The PDK used here is IHP SG13G2 with a modified .lib file: the timing, capacitance and power values were changed, while the .lef, .gds and wire RC files are unchanged. All results below are for the modified .lib, and differ from what the original PDK gives.

==> src/rtl/fetch_unit.sv <==
// Instruction fetch stage: in-order imem requests, a DEPTH-slot return ring and valid/ready issue to decode.
// A redirect flushes the ring; old-path responses still in flight are counted and dropped as discards.

module fetch_slot (
  input  logic        clk,
  input  logic        rst_n,
  input  logic        flush,
  input  logic        alloc,
  input  logic        fill,
  input  logic        pop,
  input  logic [31:0] alloc_pc,
  input  logic [31:0] fill_data,
  output logic [31:0] pc,
  output logic [31:0] data,
  output logic        filled
);
  always_ff @(posedge clk or negedge rst_n) begin
    if (!rst_n) begin
      pc     <= '0;
      data   <= '0;
      filled <= 1'b0;
    end else if (flush) begin
      filled <= 1'b0;
    end else begin
      if (alloc) begin
        pc     <= alloc_pc;
        filled <= 1'b0;
      end
      if (fill) begin
        data   <= fill_data;
        filled <= 1'b1;
      end
      if (pop) filled <= 1'b0;
    end
  end
endmodule

module fetch_unit #(
  parameter logic [31:0] RESET_PC = 32'h0000_0000,
  parameter int unsigned DEPTH    = 4
) (
  input  logic        clk,
  input  logic        rst_n,
  output logic        imem_req,
  output logic [31:0] imem_addr,
  input  logic        imem_gnt,
  input  logic        imem_rvalid,
  input  logic [31:0] imem_rdata,
  input  logic        redirect,
  input  logic [31:0] redirect_pc,
  output logic        instr_valid,
  input  logic        instr_ready,
  output logic [31:0] instr,
  output logic [31:0] instr_pc,
  output logic [31:0] instr_pc4,
  output logic [6:0]  op,
  output logic [2:0]  funct3,
  output logic        funct7
);
  localparam int unsigned PW      = $clog2(DEPTH);
  localparam int unsigned CW      = PW + 1;
  localparam logic [CW:0] DEPTH_C = (CW+1)'(DEPTH);
  localparam logic [CW-1:0] ONE   = CW'(1);
  localparam logic [31:0] NOP     = 32'h0000_0013;

  logic [31:0]            fetch_pc;
  // Pointers carry one extra wrap bit so full and empty stay distinguishable.
  logic [CW-1:0]          alloc_ptr, fill_ptr, head_ptr, discard;
  logic [CW-1:0]          count, unfilled, redir_discard;
  logic [CW:0]            occupancy;
  logic [PW-1:0]          alloc_idx, fill_idx, head_idx;
  logic                   grant, resp_drop, resp_fill, pop, redir_drop;
  logic [DEPTH-1:0][31:0] slot_pc, slot_data;
  logic [DEPTH-1:0]       slot_filled;

  assign count     = alloc_ptr - head_ptr;
  assign unfilled  = alloc_ptr - fill_ptr;
  assign occupancy = {1'b0, count} + {1'b0, discard};
  assign alloc_idx = alloc_ptr[PW-1:0];
  assign fill_idx  = fill_ptr[PW-1:0];
  assign head_idx  = head_ptr[PW-1:0];

  assign imem_req  = rst_n & ~redirect & (occupancy < DEPTH_C);
  assign imem_addr = fetch_pc;
  assign grant     = imem_req & imem_gnt;

  // Unsolicited responses (no discard pending, nothing outstanding) fall through both terms.
  assign resp_drop = imem_rvalid & (discard != '0);
  assign resp_fill = imem_rvalid & (discard == '0) & (unfilled != '0) & ~redirect;

  // In the redirect cycle the arriving word is charged to a discard or an old-path slot.
  assign redir_drop    = imem_rvalid & ((discard != '0) | (unfilled != '0));
  assign redir_discard = discard + unfilled - (redir_drop ? ONE : '0);

  assign instr_valid = slot_filled[head_idx] & (count != '0);
  assign pop         = instr_valid & instr_ready & ~redirect;

  always_ff @(posedge clk or negedge rst_n) begin
    if (!rst_n) begin
      fetch_pc  <= RESET_PC;
      alloc_ptr <= '0;
      fill_ptr  <= '0;
      head_ptr  <= '0;
      discard   <= '0;
    end else if (redirect) begin
      fetch_pc  <= redirect_pc & ~32'h3;
      fill_ptr  <= alloc_ptr;
      head_ptr  <= alloc_ptr;
      discard   <= redir_discard;
    end else begin
      if (grant) begin
        alloc_ptr <= alloc_ptr + ONE;
        fetch_pc  <= fetch_pc + 32'd4;
      end
      if (resp_drop) discard  <= discard - ONE;
      if (resp_fill) fill_ptr <= fill_ptr + ONE;
      if (pop)       head_ptr <= head_ptr + ONE;
    end
  end

  for (genvar i = 0; i < DEPTH; i++) begin : g_slot
    fetch_slot u_slot (
      .clk       (clk),
      .rst_n     (rst_n),
      .flush     (redirect),
      .alloc     (grant && (alloc_idx == PW'(i))),
      .fill      (resp_fill && (fill_idx == PW'(i))),
      .pop       (pop && (head_idx == PW'(i))),
      .alloc_pc  (fetch_pc),
      .fill_data (imem_rdata),
      .pc        (slot_pc[i]),
      .data      (slot_data[i]),
      .filled    (slot_filled[i])
    );
  end

  always_comb begin
    instr    = NOP;
    instr_pc = '0;
    if (instr_valid) begin
      instr    = slot_data[head_idx];
      instr_pc = slot_pc[head_idx];
    end
  end

  assign instr_pc4 = instr_pc + 32'd4;
  assign op        = instr[6:0];
  assign funct3    = instr[14:12];
  assign funct7    = instr[30];
endmodule

==> config.mk <==
export PLATFORM = ihp-sg13g2
export DESIGN_NAME = fetch_unit
export DESIGN_NICKNAME = d
export VERILOG_FILES = /design/src/rtl/fetch_unit.sv
export SDC_FILE = /design/constraint.sdc
export NUM_CORES = 1
export LEC_CHECK = 0
export BUFFER_PORTS_ARGS = -buffer_cell sg13g2_buf_2
export CAP_MARGIN = 10
export CORE_AREA = 20 20 248 251
export CTS_BUF_LIST = sg13g2_buf_8 sg13g2_buf_16
export DETAILED_ROUTE_END_ITERATION = 10
export DIE_AREA = 0 0 268 271
export LIB_FILES = /design/modified/sg13g2_stdcell_typ_1p20V_25C.lib
export PLACE_DENSITY = 0.8
export SKIP_LAST_GASP = 1
export SLEW_MARGIN = 30
export SYNTH_ARGS = -nofsm -noshare
export SYNTH_HDL_FRONTEND = slang
export SYNTH_SLANG_ARGS = --single-unit
==> constraint.sdc <==
create_clock -name clk -period 2.25 [get_ports clk]
set_input_delay 0.45 -clock clk [delete_from_list [all_inputs] [get_ports clk]]
set_output_delay 0.45 -clock clk [all_outputs]
set_load 0.05 [all_outputs]
==> ihp-sg13g2_excerpts/config.mk <==
# Excerpt of ihp-sg13g2/config.mk
# The design's config.mk overrides what is set with ?=.
export DONT_USE_CELLS += \
sg13g2_lgcp_1 \
sg13g2_sighold \
sg13g2_slgcp_1 \
sg13g2_dfrbp_2
export CORE_MARGIN ?= 17.5
export PLACE_DENSITY ?= 0.65
export MIN_ROUTING_LAYER    ?= Metal2
export MAX_ROUTING_LAYER    ?= Metal5
==> ihp-sg13g2_excerpts/tech.lef <==
# Excerpt of ihp-sg13g2/lef/sg13g2_tech.lef
LAYER Metal2
  TYPE ROUTING ;
  DIRECTION VERTICAL ;
  PITCH 0.48 ;
  WIDTH 0.20 ;
END Metal2
LAYER Metal3
  TYPE ROUTING ;
  DIRECTION HORIZONTAL ;
  PITCH 0.42 ;
  WIDTH 0.20 ;
END Metal3
LAYER Metal4
  TYPE ROUTING ;
  DIRECTION VERTICAL ;
  PITCH 0.48 ;
  WIDTH 0.20 ;
END Metal4
LAYER Metal5
  TYPE ROUTING ;
  DIRECTION HORIZONTAL ;
  PITCH 0.42 ;
  WIDTH 0.20 ;
END Metal5
# Excerpt of ihp-sg13g2/lef/sg13g2_stdcell.lef
SITE CoreSite
  CLASS CORE ;
  SIZE 0.48 BY 3.78 ;
END CoreSite
==> ihp-sg13g2_excerpts/setRC.tcl <==
# Excerpt of ihp-sg13g2/setRC.tcl
# kohm/um and pF/um, for estimates until the routed wires are extracted.
set_layer_rc -layer Metal2 -resistance 2.53519E-03 -capacitance 1.69121E-04
set_layer_rc -layer Metal3 -resistance 1.54329E-03 -capacitance 1.82832E-04
set_layer_rc -layer Metal4 -resistance 6.31424E-04 -capacitance 1.66454E-04
set_layer_rc -layer Metal5 -resistance 6.84051E-04 -capacitance 8.57431E-05
set_wire_rc -signal -resistance 2.07259E-03 -capacitance 1.73072E-04
set_wire_rc -clock -resistance 2.48603E-03 -capacitance 1.44812E-04
==> ihp-sg13g2_excerpts/modified/cells.lib <==
/* modified .lib: these are not the original PDK's values */
/* Excerpt of the modified library that the flow read. It holds, for a selection of cell families,
   the type with the most total area after synthesis (run 1). It also covers part of the worst setup
   path after layout (run 1). Some of that path's arcs have their delay table, with only the index
   points near the path's slews and loads. Where several tables fit an arc's edges, the slowest sets
   its delay; tables that set no delay on this path are left out. The other tables are samples, cut
   to their first index points. Other cells, attributes and tables are omitted. */
/* /design/modified/sg13g2_stdcell_typ_1p20V_25C.lib (modified) */
library (sg13g2_stdcell_typ_1p20V_25C) {
  delay_model : table_lookup;
  capacitive_load_unit (1,pf);
  leakage_power_unit : "1pW";
  time_unit : "1ns";
  voltage_unit : "1V";
  nom_voltage : 1.2;
  power_lut_template (POWER_7x7ds1) {
    variable_1 : input_transition_time;
    variable_2 : total_output_net_capacitance;
  }
  lu_table_template (TIMING_DELAY_7x7ds1) {
    variable_1 : input_net_transition;
    variable_2 : total_output_net_capacitance;
  }
  power_lut_template (passive_POWER_7x1ds1) {
    variable_1 : input_transition_time;
  }
  cell (sg13g2_a22oi_1) {
    area : 10.8486;
    cell_leakage_power : 205.52;
    pin (Y) {
      direction : "output";
      function : "!((A1*A2)+(B1*B2))";
      timing () {
        related_pin : "A1";
        timing_sense : negative_unate;
        timing_type : combinational;
        cell_rise (TIMING_DELAY_7x7ds1) {
          index_1 ("0.0186, 0.0966, 0.174");
          index_2 ("0.001, 0.0234");
          values ( \
            "0.048127, 0.165139", \
            "0.0730049, 0.194782", \
            "0.0877989, 0.219455" \
          );
        }
      }
    }
    pin (A1) {
      direction : "input";
      capacitance : 0.00294843;
    }
    pin (A2) {
      direction : "input";
      capacitance : 0.00294091;
    }
    pin (B1) {
      direction : "input";
      capacitance : 0.00288598;
    }
    pin (B2) {
      direction : "input";
      capacitance : 0.00286462;
    }
  }
  cell (sg13g2_and2_1) {
    area : 9.072;
    cell_leakage_power : 152.747;
    pin (X) {
      direction : "output";
      function : "(A*B)";
    }
    pin (A) {
      direction : "input";
      capacitance : 0.00203405;
    }
    pin (B) {
      direction : "input";
      capacitance : 0.0020289;
    }
  }
  cell (sg13g2_and4_1) {
    area : 14.5152;
    pin (X) {
      direction : "output";
      function : "(A*B*C*D)";
      timing () {
        related_pin : "D";
        timing_sense : positive_unate;
        timing_type : combinational;
        cell_rise (TIMING_DELAY_7x7ds1) {
          index_1 ("0.0186, 0.0966");
          index_2 ("0.001, 0.0234");
          values ( \
            "0.163413, 0.260343", \
            "0.196114, 0.293492" \
          );
        }
      }
    }
    pin (A) {
      direction : "input";
      capacitance : 0.00189582;
    }
    pin (B) {
      direction : "input";
      capacitance : 0.00199663;
    }
    pin (C) {
      direction : "input";
      capacitance : 0.00199295;
    }
    pin (D) {
      direction : "input";
      capacitance : 0.00199932;
    }
  }
  cell (sg13g2_buf_1) {
    area : 7.2576;
    cell_leakage_power : 115.833;
    pin (X) {
      direction : "output";
      function : "A";
      internal_power () {
        related_pin : "A";
        rise_power (POWER_7x7ds1) {
          index_1 ("0.0186, 0.0966");
          index_2 ("0.001, 0.0234");
          values ( \
            "0.00291435, 0.00312345", \
            "0.00277596, 0.00294735" \
          );
        }
      }
    }
    pin (A) {
      direction : "input";
      capacitance : 0.00244446;
    }
  }
  cell (sg13g2_buf_2) {
    area : 9.072;
    pin (X) {
      direction : "output";
      function : "A";
      timing () {
        related_pin : "A";
        timing_sense : positive_unate;
        timing_type : combinational;
        cell_rise (TIMING_DELAY_7x7ds1) {
          index_1 ("0.0966, 0.174");
          index_2 ("0.001, 0.0468");
          values ( \
            "0.0850926, 0.149898", \
            "0.107137, 0.17329" \
          );
        }
      }
    }
    pin (A) {
      direction : "input";
      capacitance : 0.0028288;
    }
  }
  cell (sg13g2_dfrbpq_1) {
    area : 48.9888;
    cell_leakage_power : 893.403;
    pin (Q) {
      direction : "output";
      function : "IQ";
    }
    pin (CLK) {
      direction : "input";
      capacitance : 0.00224344;
      internal_power () {
        rise_power (passive_POWER_7x1ds1) {
          index_1 ("0.0186, 0.0966, 0.174");
          values ( \
            "0.00596527, 0.00575667, 0.00577093" \
          );
        }
      }
    }
    pin (D) {
      direction : "input";
      capacitance : 0.00114989;
    }
    pin (RESET_B) {
      direction : "input";
      capacitance : 0.00412019;
    }
    ff (IQ,IQN) {
      clear : "RESET_B'";
      clocked_on : "CLK";
      next_state : "D";
    }
  }
  cell (sg13g2_dfrbpq_2) {
    area : 50.8032;
    pin (Q) {
      direction : "output";
      function : "IQ";
      timing () {
        related_pin : "CLK";
        timing_sense : non_unate;
        timing_type : rising_edge;
        cell_fall (TIMING_DELAY_7x7ds1) {
          index_1 ("0.0186, 0.0966");
          index_2 ("0.001, 0.0468");
          values ( \
            "0.175136, 0.240627", \
            "0.214592, 0.280008" \
          );
        }
      }
    }
    pin (CLK) {
      direction : "input";
      capacitance : 0.00225104;
    }
    pin (D) {
      direction : "input";
      capacitance : 0.00115286;
    }
    pin (RESET_B) {
      direction : "input";
      capacitance : 0.00415588;
    }
    ff (IQ,IQN) {
      clear : "RESET_B'";
      clocked_on : "CLK";
      next_state : "D";
    }
  }
  cell (sg13g2_inv_1) {
    area : 5.4432;
    cell_leakage_power : 120.966;
    pin (Y) {
      direction : "output";
      function : "!(A)";
      timing () {
        related_pin : "A";
        timing_sense : negative_unate;
        timing_type : combinational;
        cell_rise (TIMING_DELAY_7x7ds1) {
          index_1 ("0.0186, 0.0966");
          index_2 ("0.001, 0.0234");
          values ( \
            "0.0240607, 0.0993294", \
            "0.0466051, 0.149033" \
          );
        }
      }
    }
    pin (A) {
      direction : "input";
      capacitance : 0.00344094;
    }
  }
  cell (sg13g2_mux2_1) {
    area : 18.144;
    cell_leakage_power : 266.046;
    pin (X) {
      direction : "output";
      function : "(!S*A0)+(S*A1)";
      internal_power () {
        related_pin : "S";
        rise_power (POWER_7x7ds1) {
          index_1 ("0.0186, 0.0966");
          index_2 ("0.001, 0.0234, 0.039");
          values ( \
            "0.00580913, 0.00605272, 0.00607032", \
            "0.00575068, 0.00598191, 0.00601928" \
          );
        }
      }
    }
    pin (A0) {
      direction : "input";
      capacitance : 0.0030308;
    }
    pin (A1) {
      direction : "input";
      capacitance : 0.00314422;
    }
    pin (S) {
      direction : "input";
      capacitance : 0.00550484;
    }
  }
  cell (sg13g2_mux4_1) {
    area : 38.1024;
    pin (X) {
      direction : "output";
      function : "(A0*(!S0*!S1))+(A1*(S0*!S1))+(A2*(!S0*S1))+(A3*(S0*S1))";
      timing () {
        related_pin : "S0";
        timing_sense : negative_unate;
        timing_type : combinational;
        when : "(A2 * !A3 * S1)";
        cell_rise (TIMING_DELAY_7x7ds1) {
          index_1 ("0.0186, 0.0966");
          index_2 ("0.001, 0.0234");
          values ( \
            "0.193357, 0.282042", \
            "0.234388, 0.323432" \
          );
        }
      }
    }
    pin (A0) {
      direction : "input";
      capacitance : 0.00303282;
    }
    pin (A1) {
      direction : "input";
      capacitance : 0.00300812;
    }
    pin (A2) {
      direction : "input";
      capacitance : 0.00303134;
    }
    pin (A3) {
      direction : "input";
      capacitance : 0.00309866;
    }
    pin (S0) {
      direction : "input";
      capacitance : 0.00899117;
    }
    pin (S1) {
      direction : "input";
      capacitance : 0.00546967;
    }
  }
  cell (sg13g2_nand2_1) {
    area : 7.2576;
    cell_leakage_power : 129.181;
    pin (Y) {
      direction : "output";
      function : "!(A*B)";
    }
    pin (A) {
      direction : "input";
      capacitance : 0.00314566;
    }
    pin (B) {
      direction : "input";
      capacitance : 0.00324615;
    }
  }
  cell (sg13g2_nand4_1) {
    area : 10.8864;
    pin (Y) {
      direction : "output";
      function : "!(A*B*C*D)";
      timing () {
        related_pin : "A";
        timing_sense : negative_unate;
        timing_type : combinational;
        cell_fall (TIMING_DELAY_7x7ds1) {
          index_1 ("0.0186, 0.0966");
          index_2 ("0.001, 0.0234, 0.039");
          values ( \
            "0.058285, 0.240934, 0.365889", \
            "0.0849495, 0.274891, 0.400314" \
          );
        }
      }
    }
    pin (A) {
      direction : "input";
      capacitance : 0.00312942;
    }
    pin (B) {
      direction : "input";
      capacitance : 0.00328127;
    }
    pin (C) {
      direction : "input";
      capacitance : 0.00330169;
    }
    pin (D) {
      direction : "input";
      capacitance : 0.00326928;
    }
  }
  cell (sg13g2_nor2_1) {
    area : 7.2576;
    cell_leakage_power : 89.5574;
    pin (Y) {
      direction : "output";
      function : "!(A+B)";
    }
    pin (A) {
      direction : "input";
      capacitance : 0.00243254;
    }
    pin (B) {
      direction : "input";
      capacitance : 0.00233525;
    }
  }
  cell (sg13g2_nor4_2) {
    area : 21.7728;
    pin (Y) {
      direction : "output";
      function : "!(A+B+C+D)";
      timing () {
        related_pin : "D";
        timing_sense : negative_unate;
        timing_type : combinational;
        cell_rise (TIMING_DELAY_7x7ds1) {
          index_1 ("0.0966, 0.174");
          index_2 ("0.001, 0.0468");
          values ( \
            "0.100383, 0.424016", \
            "0.121116, 0.45569" \
          );
        }
      }
    }
    pin (A) {
      direction : "input";
      capacitance : 0.0046071;
    }
    pin (B) {
      direction : "input";
      capacitance : 0.00457373;
    }
    pin (C) {
      direction : "input";
      capacitance : 0.00453765;
    }
    pin (D) {
      direction : "input";
      capacitance : 0.00442718;
    }
  }
  cell (sg13g2_o21ai_1) {
    area : 9.072;
    cell_leakage_power : 273.542;
    pin (Y) {
      direction : "output";
      function : "!((A1+A2)*B1)";
      timing () {
        related_pin : "A1";
        timing_sense : negative_unate;
        timing_type : combinational;
        cell_rise (TIMING_DELAY_7x7ds1) {
          index_1 ("0.0186, 0.0966");
          index_2 ("0.001, 0.0234");
          values ( \
            "0.0855571, 0.286243", \
            "0.122046, 0.327721" \
          );
        }
      }
    }
    pin (A1) {
      direction : "input";
      capacitance : 0.0034727;
    }
    pin (A2) {
      direction : "input";
      capacitance : 0.00344082;
    }
    pin (B1) {
      direction : "input";
      capacitance : 0.00330592;
    }
  }
  cell (sg13g2_or2_1) {
    area : 9.072;
    cell_leakage_power : 126.385;
    pin (X) {
      direction : "output";
      function : "(A+B)";
      timing () {
        related_pin : "A";
        timing_sense : positive_unate;
        timing_type : combinational;
        cell_rise (TIMING_DELAY_7x7ds1) {
          index_1 ("0.0186, 0.0966");
          index_2 ("0.001, 0.0234, 0.039");
          values ( \
            "0.0901867, 0.195746, 0.265238", \
            "0.149649, 0.256045, 0.325622" \
          );
        }
      }
    }
    pin (A) {
      direction : "input";
      capacitance : 0.00224656;
    }
    pin (B) {
      direction : "input";
      capacitance : 0.00209038;
    }
  }
  cell (sg13g2_tielo) {
    area : 7.2576;
    cell_leakage_power : 97.1846;
    pin (L_LO) {
      direction : "output";
      function : "0";
    }
  }
  cell (sg13g2_xnor2_1) {
    area : 14.5152;
    cell_leakage_power : 428.487;
    pin (Y) {
      direction : "output";
      function : "!(A^B)";
    }
    pin (A) {
      direction : "input";
      capacitance : 0.00444121;
    }
    pin (B) {
      direction : "input";
      capacitance : 0.00401976;
    }
  }
  cell (sg13g2_xor2_1) {
    area : 14.5152;
    pin (X) {
      direction : "output";
      function : "(A^B)";
      timing () {
        related_pin : "B";
        timing_sense : positive_unate;
        timing_type : combinational;
        when : "!A";
        cell_rise (TIMING_DELAY_7x7ds1) {
          index_1 ("0.174, 0.3294");
          index_2 ("0.001, 0.0234");
          values ( \
            "0.128743, 0.260786", \
            "0.160493, 0.292861" \
          );
        }
      }
    }
    pin (A) {
      direction : "input";
      capacitance : 0.00453876;
    }
    pin (B) {
      direction : "input";
      capacitance : 0.00405713;
    }
  }
}
(results with the modified .lib)
### Word level (Yosys, flattened, before mapping)

Index checks and enable logic that the tools add are counted.
Widths: inputs -> output; s select.

* add/sub/neg operators: 11
* $mul: 0
* div/mod/pow operators: 0
* magnitude comparators: 2
* equality and inequality tests: 9
* shift-type cells: 0
* mux-type cells: 33
* bitwise operators: 13
* reductions and logical operators: 36

Operator list (number)
* $mux 32: 6
* $bmux 32 s2: 2
* $add 32x3->32 const B: 2
* $mux 1: 18
* $mux 3: 6
* $reduce_and 2->1: 9
* $reduce_bool 4->1: 4
* $eq 2x2->1 const B: 6
* $logic_and 1x1->1: 12
* $and 1x1->1: 11
* $add 3x1->3 const B: 3
* $reduce_bool 3->1: 3
* $reduce_bool 2->1: 4
* $eq 2x1->1 const B: 3
* $logic_not 2->1: 3
* $sub 3x3->3: 2
* $add 3x3->4: 1
* $lt 4x3->1 const B: 1
* $add 3x3->3: 1
* $logic_not 3->1: 1
* $lt 2x3->1 const B: 1
* $sub 3x1->3: 1
* $sub 3x1->3 const B: 1
* $bmux 1 s2: 1
* other kinds (2): 2

* register bits after elaboration: 304
* latch bits: 0
* RAM bits: 0
* ROM bits: 0
* input port bits: 70
* output and inout port bits: 141
* word-level logic and storage cells: 121
* memories kept: 0

### Logic depth before layout (Yosys ltp)

Gate-level depths: netlist (run 1).

* depth after elaboration: 10
* depth in mapped cells: 13
* mapped depth without buffers: 8

### By module

From an unflattened synthesis (run 1), not the netlist that was laid out.

* cell total of the unflattened synthesis: 1195
* area, all modules: 28503.8 um^2

Modules (own cells, without submodules)
* fetch_slot: instances 4, cells an instance 143, area an instance 4726.5 um^2, sequential area each 3184.3 um^2
* fetch_unit: instances 1, cells an instance 623, area an instance 9597.8 um^2, sequential area each 2057.5 um^2

### Least setup slack after synthesis (run 1)

OpenSTA, ideal clock, no wires.

* path kind: reg-to-output
* start point: reg head_ptr[1]
* end point: out op[0]
* arrival time: 2194 ps
* required time: 1800 ps
* path slack: -394 ps
* cell stages (with the launch flop): 10
* path buffers: 7
* cell sequence: dfrbpq_1 > buf_8 > buf_2 > buf_2 > buf_2 > buf_2 > buf_1 > mux4_1 > nand2b_1 > buf_1

* longest elaborated chain between the ends: 4
* elaborated cells between the ends (all ways): 8
* classes of those cells: add/sub: 1; mux: 5; bitwise: 1; reduce/logical: 1

Ends and longest elaborated chain
* start: declaration: line 68 `logic [CW-1:0] alloc_ptr, fill_ptr, head_ptr, discard;`
* start signal: assignment: line 108 `head_ptr <= alloc_ptr;`
* start signal: assignment: line 117 `if (pop) head_ptr <= head_ptr + ONE;`
* $sub 3x3->3 / $bmux 1 s2 (equally long branches): line 76, 95
* $reduce_bool 3->1 / $mux 1 (equally long branches): line 95 `assign instr_valid = slot_filled[head_idx] & (count != '0);`
* $and 1x1->1: line 95
* $mux 32 *: line 140 `if (instr_valid) begin`
* end: declaration: line 56 `output logic [6:0] op,`

Mark *: on every way between the ends. The rest lies on a longest branch, timed or not. The select of a mux whose other input is x is not followed.

### Worst setup path after layout (run 1)

* start point: reg head_ptr[0]
* end point: out instr_pc4[24]

* longest elaborated chain between the ends: 5
* elaborated cells between the ends (all ways): 9
* classes of those cells: add/sub: 2; mux: 5; bitwise: 1; reduce/logical: 1

Ends and longest elaborated chain
* $sub 3x3->3 / $bmux 1 s2 (equally long branches): line 76, 95
* $reduce_bool 3->1 / $mux 1 (equally long branches): line 95
* $and 1x1->1: line 95
* $mux 32 *: line 140
* $add 32x3->32 *: line 146 `assign instr_pc4 = instr_pc + 32'd4;`
* end: declaration: line 55 `output logic [31:0] instr_pc4,`

Marks and branches as above.

### The excerpt's cells in the synthesized netlist (run 1)

Instances and area
* dfrbpq_1: number 294, area 14402.7 um^2
* mux2_1: number 246, area 4463.4 um^2
* mux4_1: number 62, area 2362.3 um^2
* buf_1: number 118, area 856.4 um^2
* xnor2_1: number 41, area 595.1 um^2
* and2_1: number 64, area 580.6 um^2
* o21ai_1: number 50, area 453.6 um^2
* nand2_1: number 61, area 442.7 um^2
* nor2_1: number 46, area 333.8 um^2
* xor2_1: number 17, area 246.8 um^2
* a22oi_1: number 18, area 195.3 um^2
* nand4_1: number 17, area 185.1 um^2
* inv_1: number 25, area 136.1 um^2
* and4_1: number 8, area 116.1 um^2
* nor4_2: number 4, area 87.1 um^2
* buf_2: number 5, area 45.4 um^2
* or2_1: number 2, area 18.1 um^2
* tielo: number 1, area 7.3 um^2
* other types (14): number 114, area 1159.4 um^2
* all cells: number 1193, area 26687.3 um^2

### Cell delays on the worst setup path of the routed design (run 1)

Extracted parasitics: loads include the wires, and delays are computed at the effective capacitance, not at the whole load.

* path kind: reg-to-output
* launch clock arrival: 0.2782 ns

Arc by arc
* dfrbpq_2: timing arc CLK to Q, edges rise to fall, wire delay to the input 0.0000 ns, input transition 0.0229 ns, fanout 3, load capacitance 0.0284 pF, cell delay 0.2162 ns, arrival at the output 0.4944 ns
* buf_8: timing arc A to X, edges fall to fall, wire delay to the input 0.0003 ns, input transition 0.0588 ns, fanout 3, load capacitance 0.0355 pF, cell delay 0.0857 ns, arrival at the output 0.5804 ns
* mux4_1: timing arc S0 to X, edges fall to rise, wire delay to the input 0.0008 ns, input transition 0.0265 ns, fanout 2, load capacitance 0.0120 pF, cell delay 0.2412 ns, arrival at the output 0.8224 ns
* and4_1: timing arc D to X, edges rise to rise, wire delay to the input 0.0002 ns, input transition 0.0750 ns, fanout 2, load capacitance 0.0117 pF, cell delay 0.2334 ns, arrival at the output 1.0560 ns
* nand4_1: timing arc A to Y, edges rise to fall, wire delay to the input 0.0002 ns, input transition 0.0825 ns, fanout 1, load capacitance 0.0060 pF, cell delay 0.1223 ns, arrival at the output 1.1784 ns
* buf_4: timing arc A to X, edges fall to fall, wire delay to the input 0.0001 ns, input transition 0.1092 ns, fanout 3, load capacitance 0.0284 pF, cell delay 0.1118 ns, arrival at the output 1.2903 ns
* nor4_2: timing arc A to Y, edges fall to rise, wire delay to the input 0.0010 ns, input transition 0.0344 ns, fanout 1, load capacitance 0.0077 pF, cell delay 0.1819 ns, arrival at the output 1.4732 ns
* buf_2: timing arc A to X, edges rise to rise, wire delay to the input 0.0001 ns, input transition 0.1630 ns, fanout 4, load capacitance 0.0235 pF, cell delay 0.1362 ns, arrival at the output 1.6094 ns
* nand3_1: timing arc A to Y, edges rise to fall, wire delay to the input 0.0005 ns, input transition 0.0559 ns, fanout 2, load capacitance 0.0126 pF, cell delay 0.1322 ns, arrival at the output 1.7422 ns
* nor4_2: timing arc D to Y, edges fall to rise, wire delay to the input 0.0002 ns, input transition 0.1293 ns, fanout 1, load capacitance 0.0111 pF, cell delay 0.1814 ns, arrival at the output 1.9238 ns
* xor2_1: timing arc B to X, edges rise to rise, wire delay to the input 0.0002 ns, input transition 0.1848 ns, fanout 1, load capacitance 0.0073 pF, cell delay 0.1682 ns, arrival at the output 2.0922 ns
* buf_4: timing arc A to X, edges rise to rise, wire delay to the input 0.0001 ns, input transition 0.0921 ns, fanout 1, load capacitance 0.0565 pF, cell delay 0.1413 ns, arrival at the output 2.2336 ns

* arrival time: 2.2349 ns
* required time: 1.8000 ns
* path slack: -0.4349 ns

(results with the modified .lib)
==> results of run 1 <==
[layout by cell type, fill, tap and decap left out, types with 5 or more instances in the layout]
master	count
and4_1	7
nand2_1	58
a22oi_1	18
mux4_1	62
nor2b_1	9
nand4_1	17
mux2_1	243
xnor2_1	41
buf_16	60
nand3_1	26
a21oi_1	21
nor4_2	7
and2_2	21
nand2b_1	16
nor3_2	5
buf_4	62
nor2_2	11
nor2_1	35
inv_1	24
buf_8	85
o21ai_1	50
and2_1	43
nor3_1	13
buf_2	164
buf_1	195
dfrbpq_1	292
xor2_1	17
tielo	6
[power by group]
part	total, W	internal, W	switching, W
Combinational	0.00426	0.00196	0.00230
Sequential	0.00600	0.00522	0.000779
Clock	0.00289	0.00146	0.00143
Total	0.0132	0.00864	0.00451
[cell families (layout without fill, tap and decap cells)]
| kind of cell | count (synthesis) | count (layout) | share of synthesized area [%] |
|---|---|---|---|
| other | 1 | 6 | 0.0272 |
| buffers and inverters | 152 | 592 | 4.26 |
| XOR/XNOR | 58 | 58 | 3.15 |
| AND/OR/NAND/NOR | 286 | 286 | 9.63 |
| multiplexers | 308 | 308 | 25.6 |
| flip-flops | 294 | 294 | 54.0 |
| AO/OA/AOI/OAI | 94 | 94 | 3.39 |
[flip-flops by register name (all words and copies together) (netlist names)]
name,count
discard,3
alloc_ptr,3
g_slot.u_slot.filled,4
head_ptr,3
fill_ptr,3
g_slot.u_slot.pc,120
g_slot.u_slot.data,128
imem_addr,30
[worst register-to-register path, stage delays in order (launching register included)]
cell      delay [ns]
dfrbpq_2        0.22
buf_8           0.09
buf_8           0.07
buf_16          0.06
nand2b_1        0.09
nand4_1         0.10
buf_2           0.11
buf_8           0.07
buf_1           0.07
nand2_2         0.08
buf_8           0.10
inv_16          0.04
buf_16          0.06
buf_16          0.06
buf_16          0.07
buf_16          0.07
buf_16          0.06
buf_1           0.09
nand3_1         0.15
or2_1           0.22
xnor2_1         0.10
mux2_1          0.12
[per-stage QoR]
stage          setup TNS, ns  power, W  area, sq um  std cells
2_1_floorplan          -1.45   0.00852        26900       1198
4_1_cts               -25.14    0.0128        32700       1611
6_report              -18.93    0.0132        34500       1638
5_1_grt               -33.19    0.0138        34500       1638
3_3_place_gp           -2.96   0.00959        29700       1525
3_5_place_dp           -4.75   0.00973        29700       1525
[per-layer routing]
layer	vias up	GRT usage, %	part of all wire, %
Metal1	5406	-	-
Metal2	5380	24.6	55
Metal3	317	15.4	42
Metal4	4	0.197	3.3
Metal5	-	0	0.027
[what timing repair did]
action / CTS / global route
setup buffers: 39 / 39
gates resized for setup: 102 / 206
setup endpoints to repair: 104 / 253
pin swaps: 24 / 19
[path summary, 6_finish.rpt]
kind	from	depth (start not counted)	to	slack, ns
min	g_slot[3].u_slot.pc[29]$_DFFE_PN0P_	2	g_slot[3].u_slot.pc[29]$_DFFE_PN0P_	0.31
min reg2reg	g_slot[3].u_slot.pc[29]$_DFFE_PN0P_	2	g_slot[3].u_slot.pc[29]$_DFFE_PN0P_	0.31
max	head_ptr[0]$_DFFE_PN0P_	11	instr_pc4[24]	-0.43
min in group asynchronous	rst_n	1	imem_addr[16]$_DFFE_PN0P_	0.40
max reg2reg	head_ptr[0]$_DFFE_PN0P_	21	head_ptr[2]$_DFFE_PN0P_	0.02
max in group asynchronous	rst_n	7	g_slot[2].u_slot.filled$_DFFE_PN0P_	0.69
[cell type report]
class | instances | area, sq um
Clock buffer | 49 | 2030
Inverter | 25 | 167
Timing Repair Buffer | 517 | 6500
Clock inverter | 1 | 5.44
Multi-Input combinational cell | 746 | 11300
Fill cell | 2075 | 17100
Tie cell | 6 | 43.5
Sequential cell | 294 | 14400
==> summary.txt, run 1 <==
Pwr
  – Worst-case vdd ir drop: 5.17 mV
  – Pleak: 2220 nW
  – Cell Pwr Density: 382 nW/um^2

Outcome
  – Status: finished, violations left
  – Failing checks: negative setup slack

Yosys
  – Syn. warnings: 1
  – Area share of the largest cell type after synthesis: between 50% and 60%
  – Post-Syn Area: around 27,000 sq um
  – Count of different cell masters after synthesis: 32
  – Commonest cells post-synth: dfrbpq_1 (294), mux2_1 (246), buf_1 (118)
  – Synthesized flop and latch total: 294
  – Syn Area/Cell: 22.4 sq um
  – Top post-synthesis cells by area: dfrbpq_1 (54%), mux2_1 (17%), mux4_1 (8.9%)
  – Sequential element share of the synthesized area: a little over half
  – Cells after Synth: 1,193
  – Count leader, synth: dfrbpq_1
  – Area leader, netlist: dfrbpq_1
  – Post-synth top flop: dfrbpq_1

Setup path
  – Crit-path max FO: 4
  – Required time of the worst setup path: between 1.5 and 2 ns
  – CP endpoint kind: output port
  – Critical path type: reg2out
  – Slowest CP cell: mux4_1
  – CP max stage delay: ~0.24 ns
  – Critical Path AT: 2.23 ns
  – CP top delay family: simple AND/OR/NAND/NOR gates
  – Type of origin of the critical path: flip-flop
  – Critical path buffers and inverters: 4
  – Critical-path cell list: buf_8, mux4_1, and4_1, nand4_1, buf_4, nor4_2, buf_2, nand3_1, nor4_2, xor2_1, buf_4

Routing
  – Detailed-route via count: 11,100
  – Vias/cell: 6.78
  – Detail Route Antenna Nets: 0
  – Drt initial violations: slightly above 600
  – 1st-pass router iterations: 5
  – Wl on Metal2: 32,300 um
  – Detail Route Metal4 WL: 1930 um
  – Routed wl Metal3: 24,700 um
  – Wirelength per Cell: about 36 um
  – # DRC: 0
  – Total Wirelength: 58,900 um

GRT
  – Global-route usage over all layers: roughly a tenth
  – First-pass GRT wire length: around 84,000 um
  – Initial antenna violation count: 0
  – GRT Residual Overflow: 0
  – Vias in the first global route: 11,400
  – Pin count of the biggest net entering global routing: 9

Clock tree
  – Clock-pin slew on the worst setup and hold paths: 0.02 ns
  – Later-pin clock latency in the skew report: 0.28 ns
  – CTS tree: built
  – Clock sink count: 294
  – Cell chosen for the clock root: buf_8
  – H-tree depth: 3
  – Clock Tree Buf Depth: 3
  – TritonCTS Buffers: between 40 and 50
  – Hold bufs inserted after CTS: 0

STA
  – Slew margin rel.: just over 80%
  – Max-fanout violation count: 0
  – Final hold vios: 0
  – Hold_ws: 0.314 ns
  – Slew @ Worst Pin: 0.427 ns
  – Tmin final: 2.68 ns
  – Final worst slack: -0.435 ns
  – RSZ-0062 raised after global routing: true
  – Setup Skew: between 0.007 and 0.008 ns
  – Tcrit/Tclk final: 119%
  – # setup viols final: 94
  – Fmax: approximately 370 MHz
  – Slew Limit Fails: 0

Placement
  – Pre-CTS WS: -0.174 ns
  – Final GP Congestion: 0.579
  – DP Wirelength: around 42,000 um
  – IO buf count: approximately 200

Layout
  – P&R area growth vs syn: 29.1%
  – Fraction of layout cells with a size suffix above 1: 26.2%
  – N_diodes: 0
  – Final Core Density: between 60% and 70%
  – Final nets: between 1,500 and 2,000

Die
  – Core region area: 51,600 sq um
  – Initial Utilization: 51.7%
  – Die height: approximately 270 um
  – Die Wd: 268 um
  – Well-tap cell count: 0
  – DIE AREA: 72,600 sq um
  – I/O pin count: 211
  – Cell Rows: 60

Worst hold path
  – Hold crit path type: reg2reg

Job
  – MaxCap Viol Count: 0
Note: power is estimated with default switching activity, not from simulation.
==> run 2: changes to the inputs <==
Settings changed: CORE_AREA 20 20 248 251 to 20 20 246 249, CTS_BUF_LIST sg13g2_buf_8 sg13g2_buf_16 to sg13g2_buf_8, DIE_AREA 0 0 268 271 to 0 0 266 269, PLACE_DENSITY 0.8 to 0.82.
(results with the modified .lib)
==> summary.txt, run 2 (synthesis gave the netlist of run 1 again) <==
Setup path
  – CP Capture Point: instr_pc4[31] (was instr_pc4[24])
  – Reg-to-reg startpoint: head_ptr[0]$_DFFE_PN0P_ (unchanged)
  – Reg2Reg Setup Slack: 0.07 ns (was 0.02 ns)
  – Required time of the worst setup path: 1.80 ns (about the same)
  – Critical path type: reg2out (unchanged)
  – Crit path from: head_ptr[1]$_DFFE_PN0P_ (was head_ptr[0]$_DFFE_PN0P_)
  – WP depth: 13 (was 11)
  – Reg2reg path depth: 12 (was 21)
  – CP endpoint kind: output port (unchanged)
  – Type of origin of the critical path: flip-flop (unchanged)
  – Reg2reg end: g_slot[1].u_slot.pc[15]$_DFFE_PN0P_ (was head_ptr[2]$_DFFE_PN0P_)
  – Critical path buffers and inverters: 7 (was 4)
  – CP top delay family: simple AND/OR/NAND/NOR gates (unchanged)
  – Slowest CP cell: and4_1 (was mux4_1)
  – Crit-path max FO: 7 (was 4)
  – Critical-path cell list: buf_1, buf_8, mux4_1, and4_1, nand4_1, buf_1, nor4_2, buf_2, buf_2, buf_8, nand3_1, xnor2_1, buf_4 (was buf_8, mux4_1, and4_1, nand4_1, buf_4, nor4_2, buf_2, nand3_1, nor4_2, xor2_1, buf_4)
  – Critical Path AT: 2.27 ns (was 2.23 ns)
  – CP max stage delay: 0.26 ns (was 0.24 ns)

Clock tree
  – Clock sink count: 294 (unchanged)
  – Clock Tree Buf Depth: 3 (unchanged)
  – H-tree depth: 3 (unchanged)
  – TritonCTS Buffers: 46 (unchanged)
  – Cell chosen for the clock root: buf_8 (unchanged)
  – Clock-pin slew on the worst setup and hold paths: 0.03 ns (was 0.02 ns)
  – Later-pin clock latency in the skew report: 0.26 ns (was 0.28 ns)
  – CTS tree: built (unchanged)

Routing
  – Detail Route Metal4 WL: 1910 um (was 1930 um)
  – Wirelength per Cell: 33.9 um (was 36.0 um)
  – Total Wirelength: 54,700 um (was 58,900 um)
  – Vias/cell: 6.62 (was 6.78)
  – Routed wl Metal3: 22,200 um (was 24,700 um)
  – Detail Route Antenna Nets: 0 (unchanged)
  – Drt initial violations: 634 (was 616)
  – Detailed-route via count: 10,700 (was 11,100)
  – 1st-pass router iterations: 5 (unchanged)
  – # DRC: 0 (unchanged)
  – Wl on Metal2: 30,600 um (was 32,300 um)

Pwr
  – Sw Ratio: 34.2% (was 34.3%)
  – Clock power frac: 16.9% (was 22.0%)
  – Pwr Total: 0.0119 W (was 0.0132 W)
  – Worst-case vdd ir drop: 3.34 mV (was 5.17 mV)
  – Comb pwr share: 32.7% (was 32.4%)
  – Cell Pwr Density: 377 nW/um^2 (was 382 nW/um^2)
  – Seq pwr share: 50.3% (was 45.6%)
  – P_sw: 0.00405 W (was 0.00451 W)
  – Pleak: 2260 nW (was 2220 nW)
  – Pint: 0.00781 W (was 0.00864 W)

Layout
  – Final nets: 1,684 (was 1,706)
  – Fraction of layout cells with a size suffix above 1: 22.2% (was 26.2%)
  – Max reg flops: 128 (unchanged)
  – Commonest cells after routing, fill and taps aside: dfrbpq_1 (292), mux2_1 (244), buf_2 (230), buf_1 (214), buf_8 (63) (was dfrbpq_1 (292), mux2_1 (243), buf_1 (195), buf_2 (164), buf_8 (85))
  – Fillcell total: 2,308 (was 2,075)
  – Non-filler instance count after layout: 1,616 (was 1,638)
  – Post-Layout Inst Area: 31,500 sq um (was 34,500 sq um)
  – P&R area growth vs syn: 17.9% (was 29.1%)
  – Commonest non-fill, non-tap cell in the layout: dfrbpq_1 (unchanged)
  – Most flops, register: g_slot.u_slot.data (unchanged)
  – N_diodes: 0 (unchanged)

GRT
  – Initial antenna violation count: 0 (unchanged)
  – Pin count of the biggest net entering global routing: 9 (unchanged)
  – First-pass GRT wire length: 82,700 um (was 84,400 um)
  – GRT Residual Overflow: 0 (unchanged)
  – Vias in the first global route: 11,200 (was 11,400)
  – Global-route usage over all layers: 9.77% (was 9.79%)

Die
  – Die height: 269 um (was 271 um)
  – I/O pin count: 211 (unchanged)
  – Die Wd: 266 um (was 268 um)
  – DIE AREA: 71,600 sq um (was 72,600 sq um)
  – Cell Rows: 59 (was 60)
  – Well-tap cell count: 0 (unchanged)
  – Core region area: 50,300 sq um (was 51,600 sq um)
  – Initial Utilization: 53.0% (was 51.7%)

STA
  – Tcrit/Tclk final: 121% (was 119%)
  – RSZ-0062 raised after global routing: true (unchanged)
  – Max-fanout violation count: 0 (unchanged)
  – Fmax: 367 MHz (was 372 MHz)
  – Slew @ Worst Pin: 0.423 ns (was 0.427 ns)
  – Final hold vios: 0 (unchanged)
  – Slew Limit Fails: 0 (unchanged)
  – Slew margin rel.: 83.1% (was 83.0%)
  – Setup Skew: 0.00938 ns (was 0.00797 ns)
  – # setup viols final: 96 (was 94)
  – TNS Setup: -16.38 ns (was -18.93 ns)
  – Final worst slack: -0.472 ns (was -0.435 ns)
  – Tmin final: 2.72 ns (was 2.68 ns)

Worst hold path
  – Hold crit path type: reg2reg (unchanged)

Placement
  – Pre-CTS WS: -0.209 ns (was -0.174 ns)
  – IO buf count: 202 (unchanged)
  – Placed insts: 1,541 (was 1,525)
  – Dpl cell area: 29,800 sq um (was 29,700 sq um)
  – Final GP Congestion: 0.525 (was 0.579)
  – DP Wirelength: 42,300 um (was 41,500 um)

Outcome
  – Status: finished, violations left (unchanged)
  – Failing checks: negative setup slack (unchanged)

Job
  – MaxCap Viol Count: 0 (unchanged)
[run 2: cell count changes in the layout (fill, tap and decap cells not counted), moves of 3 or more]
cell    previous run  this run
buf_1            195       214
buf_8             85        63
and2_2            21         7
buf_16            60         0
nor3_1            13        16
nor2_1            35        41
buf_2            164       230
nor3_2             5         2
buf_4             62        37
and2_1            43        57
nor2_2            11         5
[run 2: worst min-delay path by stage]
| stage | from | to | slack, ns | depth (start not counted) |
|---|---|---|---|---|
| 6_report | g_slot[3].u_slot.pc[31]$_DFFE_PN0P_ | g_slot[3].u_slot.pc[31]$_DFFE_PN0P_ | 0.31 | 2 |
| 3_3_place_gp | g_slot[3].u_slot.pc[27]$_DFFE_PN0P_ | g_slot[3].u_slot.pc[27]$_DFFE_PN0P_ | 0.30 | 2 |
| 2_1_floorplan | g_slot[3].u_slot.pc[8]$_DFFE_PN0P_ | g_slot[3].u_slot.pc[8]$_DFFE_PN0P_ | 0.28 | 2 |
| 5_1_grt | redirect_pc[13] | imem_addr[13]$_DFFE_PN0P_ | 0.33 | 3 |
| 3_5_place_dp | g_slot[3].u_slot.pc[31]$_DFFE_PN0P_ | g_slot[3].u_slot.pc[31]$_DFFE_PN0P_ | 0.30 | 2 |
| 4_1_cts | g_slot[3].u_slot.pc[31]$_DFFE_PN0P_ | g_slot[3].u_slot.pc[31]$_DFFE_PN0P_ | 0.31 | 2 |
[run 2: metal layers]
layer / GRT usage [%] / vias to the layer above / part of all wire, %
Metal3: 14.3 / 276 / 41
Metal4: 0.274 / 4 / 3.5
Metal2: 25.6 / 5074 / 56
Metal5: 0 / - / 0.015
Metal1: - / 5339 / -
[run 2: stage by stage]
step                      util, %  hold slack, ns
after CTS                    62.1           0.312
final                        62.6           0.315
after detailed placement     59.2           0.305
after floorplan                 -           0.283
after global placement       59.2           0.296
after global routing         62.6           0.330
[run 2: tightest hold or removal path, stage by stage, from the launching register on]
cell	delay [ns]
dfrbpq_1	0.18
nand2_1	0.04
o21ai_1	0.05
[run 2: timing repair]
action,CTS,global route
setup endpoints to repair,104,184
setup buffers,13,16
gates resized for setup,40,23
hold buffers,0,0
pin swaps,16,20
[run 2: final cells by class]
type	count	area, sq um	share of cell area [%]
Timing Repair Buffer	495	4510	14.3
Clock inverter	1	5.44	0.0173
Sequential cell	294	14400	45.8
Tie cell	6	43.5	0.138
Multi-Input combinational cell	746	11200	35.6
Inverter	25	136	0.432
Clock buffer	49	1160	3.67
[run 2: power by group through the flow]
stage	combinational [W]	sequential (W)	clock [W]
floorplan	0.00272	0.00580	0
global placement	0.00365	0.00592	0
detailed placement	0.00379	0.00600	0
CTS	0.00383	0.00597	0.00202
global route	0.00422	0.00610	0.00221
finish	0.00388	0.00597	0.00201
==> run 3: changes to the inputs <==
Settings changed: RECOVER_POWER set to 50.
(results with the modified .lib)
==> summary.txt, run 3 (synthesis gave the netlist of run 1 again) <==
Outcome
  – Status: finished, violations left (unchanged)
  – Failing checks: negative setup slack (unchanged)

Clock tree
  – TritonCTS Buffers: 46 (unchanged)
  – Cell chosen for the clock root: buf_8 (unchanged)
  – Clock-pin slew on the worst setup and hold paths: 0.03 ns (about the same)
  – Hold bufs inserted after CTS: 0 (unchanged)
  – Clock sink count: 294 (unchanged)
  – CTS tree: built (unchanged)
  – Clock Tree Buf Depth: 3 (unchanged)
  – H-tree depth: 3 (unchanged)
  – Later-pin clock latency in the skew report: 0.26 ns (about the same)

GRT
  – Initial antenna violation count: 0 (unchanged)
  – Vias in the first global route: 11,200 (unchanged)
  – Pin count of the biggest net entering global routing: 9 (unchanged)
  – Global-route usage over all layers: 9.77% (unchanged)
  – GRT Residual Overflow: 0 (unchanged)
  – First-pass GRT wire length: 82,700 um (unchanged)

Worst hold path
  – Hold path depth: 2 (unchanged)
  – Hold crit path type: reg2reg (unchanged)
  – Hold path endpoint: g_slot[3].u_slot.pc[31]$_DFFE_PN0P_ (unchanged)
  – Min-delay src: g_slot[3].u_slot.pc[31]$_DFFE_PN0P_ (unchanged)

Layout
  – N_diodes: 0 (unchanged)
  – Post-Layout Inst Area: 31,400 sq um (was 31,500 sq um)
  – Final Core Density: 62.4% (was 62.6%)
  – Fillcell total: 2,325 (was 2,308)
  – P&R area growth vs syn: 17.7% (was 17.9%)
  – Final nets: 1,684 (unchanged)
  – Commonest cells after routing, fill and taps aside: dfrbpq_1 (292), buf_1 (245), mux2_1 (244), buf_2 (199), buf_8 (63) (was dfrbpq_1 (292), mux2_1 (244), buf_2 (230), buf_1 (214), buf_8 (63))
  – Max reg flops: 128 (unchanged)
  – Fraction of layout cells with a size suffix above 1: 20.2% (was 22.2%)
  – Non-filler instance count after layout: 1,616 (unchanged)
  – Commonest non-fill, non-tap cell in the layout: dfrbpq_1 (unchanged)
  – Most flops, register: g_slot.u_slot.data (unchanged)

Placement
  – Final GP Congestion: 0.525 (unchanged)
  – IO buf count: 202 (unchanged)
  – Placed insts: 1,541 (unchanged)
  – DP Wirelength: 42,300 um (unchanged)
  – Dpl cell area: 29,800 sq um (unchanged)

Pwr
  – P_sw: 0.00405 W (about the same)
  – Clock power frac: 16.9% (about the same)
  – Comb pwr share: 32.7% (about the same)
  – Seq pwr share: 50.4% (was 50.3%)
  – Pleak: 2260 nW (about the same)
  – Sw Ratio: 34.2% (about the same)
  – Cell Pwr Density: 377 nW/um^2 (about the same)
  – Worst-case vdd ir drop: 3.37 mV (was 3.34 mV)
  – Pint: 0.00780 W (was 0.00781 W)

STA
  – RSZ-0062 raised after global routing: true (unchanged)
  – Tcrit/Tclk final: 121% (about the same)
  – Final hold vios: 0 (unchanged)
  – Slew margin rel.: 82.9% (was 83.1%)
  – Fmax: 368 MHz (was 367 MHz)
  – # setup viols final: 95 (was 96)
  – Hold_ws: 0.315 ns (about the same)
  – Final worst slack: -0.465 ns (was -0.472 ns)
  – Tmin final: 2.71 ns (was 2.72 ns)
  – Setup Skew: 0.00925 ns (was 0.00938 ns)
  – Slew @ Worst Pin: 0.429 ns (was 0.423 ns)
  – Max-fanout violation count: 0 (unchanged)
  – Slew Limit Fails: 0 (unchanged)
  – TNS Setup: -16.30 ns (was -16.38 ns)

Setup path
  – Slowest CP cell: and4_1 (unchanged)
  – Critical Path AT: 2.26 ns (was 2.27 ns)
  – Type of origin of the critical path: flip-flop (unchanged)
  – Critical-path cell list: buf_1, buf_8, mux4_1, and4_1, nand4_1, buf_1, nor4_2, buf_2, buf_2, buf_8, nand3_1, xnor2_1, buf_4 (unchanged)
  – Required time of the worst setup path: 1.80 ns (about the same)
  – Reg-to-reg startpoint: head_ptr[0]$_DFFE_PN0P_ (unchanged)
  – Reg2Reg Setup Slack: 0.07 ns (about the same)
  – CP endpoint kind: output port (unchanged)
  – CP max stage delay: 0.25 ns (was 0.26 ns)
  – Crit-path max FO: 7 (unchanged)
  – Reg2reg end: g_slot[1].u_slot.pc[15]$_DFFE_PN0P_ (unchanged)
  – Critical path type: reg2out (unchanged)
  – Reg2reg path depth: 12 (unchanged)

Routing
  – Drt initial violations: 633 (was 634)
  – Wirelength per Cell: 33.9 um (about the same)
  – Detail Route Antenna Nets: 0 (unchanged)
  – Total Wirelength: 54,700 um (about the same)
  – 1st-pass router iterations: 4 (was 5)
  – Detailed-route via count: 10,700 (about the same)
  – # DRC: 0 (unchanged)
  – Vias/cell: 6.63 (was 6.62)

Die
  – Initial Utilization: 53.0% (unchanged)
  – I/O pin count: 211 (unchanged)
  – Die Wd: 266 um (unchanged)
  – Core region area: 50,300 sq um (unchanged)
  – DIE AREA: 71,600 sq um (unchanged)
  – Well-tap cell count: 0 (unchanged)
  – Cell Rows: 59 (unchanged)
  – Die height: 269 um (unchanged)

Job
  – MaxCap Viol Count: 0 (unchanged)
-- run 3: changes by cell type in the layout (fill, tap and decap cells not counted) --
cell   delta
buf_2    -31
buf_1    +31
-- run 3: worst max-delay path: cells and delay by family (launching register included) --
kind | cells | cell delay [ns]
multiplexers | 1 | 0.23
flip-flops | 1 | 0.20
buffers and inverters | 7 | 0.73
AND/OR/NAND/NOR | 4 | 0.74
XOR/XNOR | 1 | 0.09
-- run 3: layer usage --
layer	up-vias	wire length, um	global-route usage, %
Metal1	5341	-	-
Metal2	5107	30800	25.6
Metal3	260	22200	14.3
Metal4	2	1720	0.274
Metal5	-	3	0
-- run 3: worst max path at each step --
stage	from	endpoint	slack (ns)	depth (start not counted)
global route	head_ptr[1]$_DFFE_PN0P_	instr_pc4[29]	-0.58	12
floorplan	head_ptr[1]$_DFFE_PN0P_	instr_pc4[30]	-0.18	9
CTS	head_ptr[0]$_DFFE_PN0P_	instr_pc4[24]	-0.46	11
detailed placement	head_ptr[0]$_DFFE_PN0P_	instr_pc4[24]	-0.21	11
finish	head_ptr[1]$_DFFE_PN0P_	instr_pc4[31]	-0.46	13
global placement	head_ptr[0]$_DFFE_PN0P_	instr_pc4[30]	-0.15	11
-- run 3: cell type report --
cell class | instances | area [sq um] | share of cell area, %
multi-input combinational | 746 | 11200 | 35.7
inverter | 25 | 136 | 0.433
clock inverter | 1 | 5.44 | 0.0173
tie | 6 | 43.5 | 0.139
timing repair buffer | 495 | 4450 | 14.2
clock buffer | 49 | 1160 | 3.68
sequential | 294 | 14400 | 45.9
-- run 3: power groups by stage --
| stage | combinational (W) | clock, W | sequential [W] |
|---|---|---|---|
| floorplan | 0.00272 | 0 | 0.00580 |
| global placement | 0.00365 | 0 | 0.00592 |
| detailed placement | 0.00379 | 0 | 0.00600 |
| CTS | 0.00383 | 0.00202 | 0.00597 |
| global route | 0.00421 | 0.00221 | 0.00610 |
| finish | 0.00388 | 0.00201 | 0.00597 |
-- run 3: through the flow --
| stage | worst slack (ns) | power [W] |
|---|---|---|
| floorplan | -0.185 | 0.00852 |
| global placement | -0.152 | 0.00957 |
| detailed placement | -0.209 | 0.00978 |
| CTS | -0.460 | 0.0118 |
| global route | -0.583 | 0.0125 |
| finish | -0.465 | 0.0119 |
-- run 3: what timing repair did --
item | 4_1_cts | 5_1_grt
gates resized for setup | 40 | 23
pin swaps | 16 | 20
endpoints found under the hold margin | 0 | 0
setup endpoints to repair | 104 | 184
setup buffers | 13 | 16
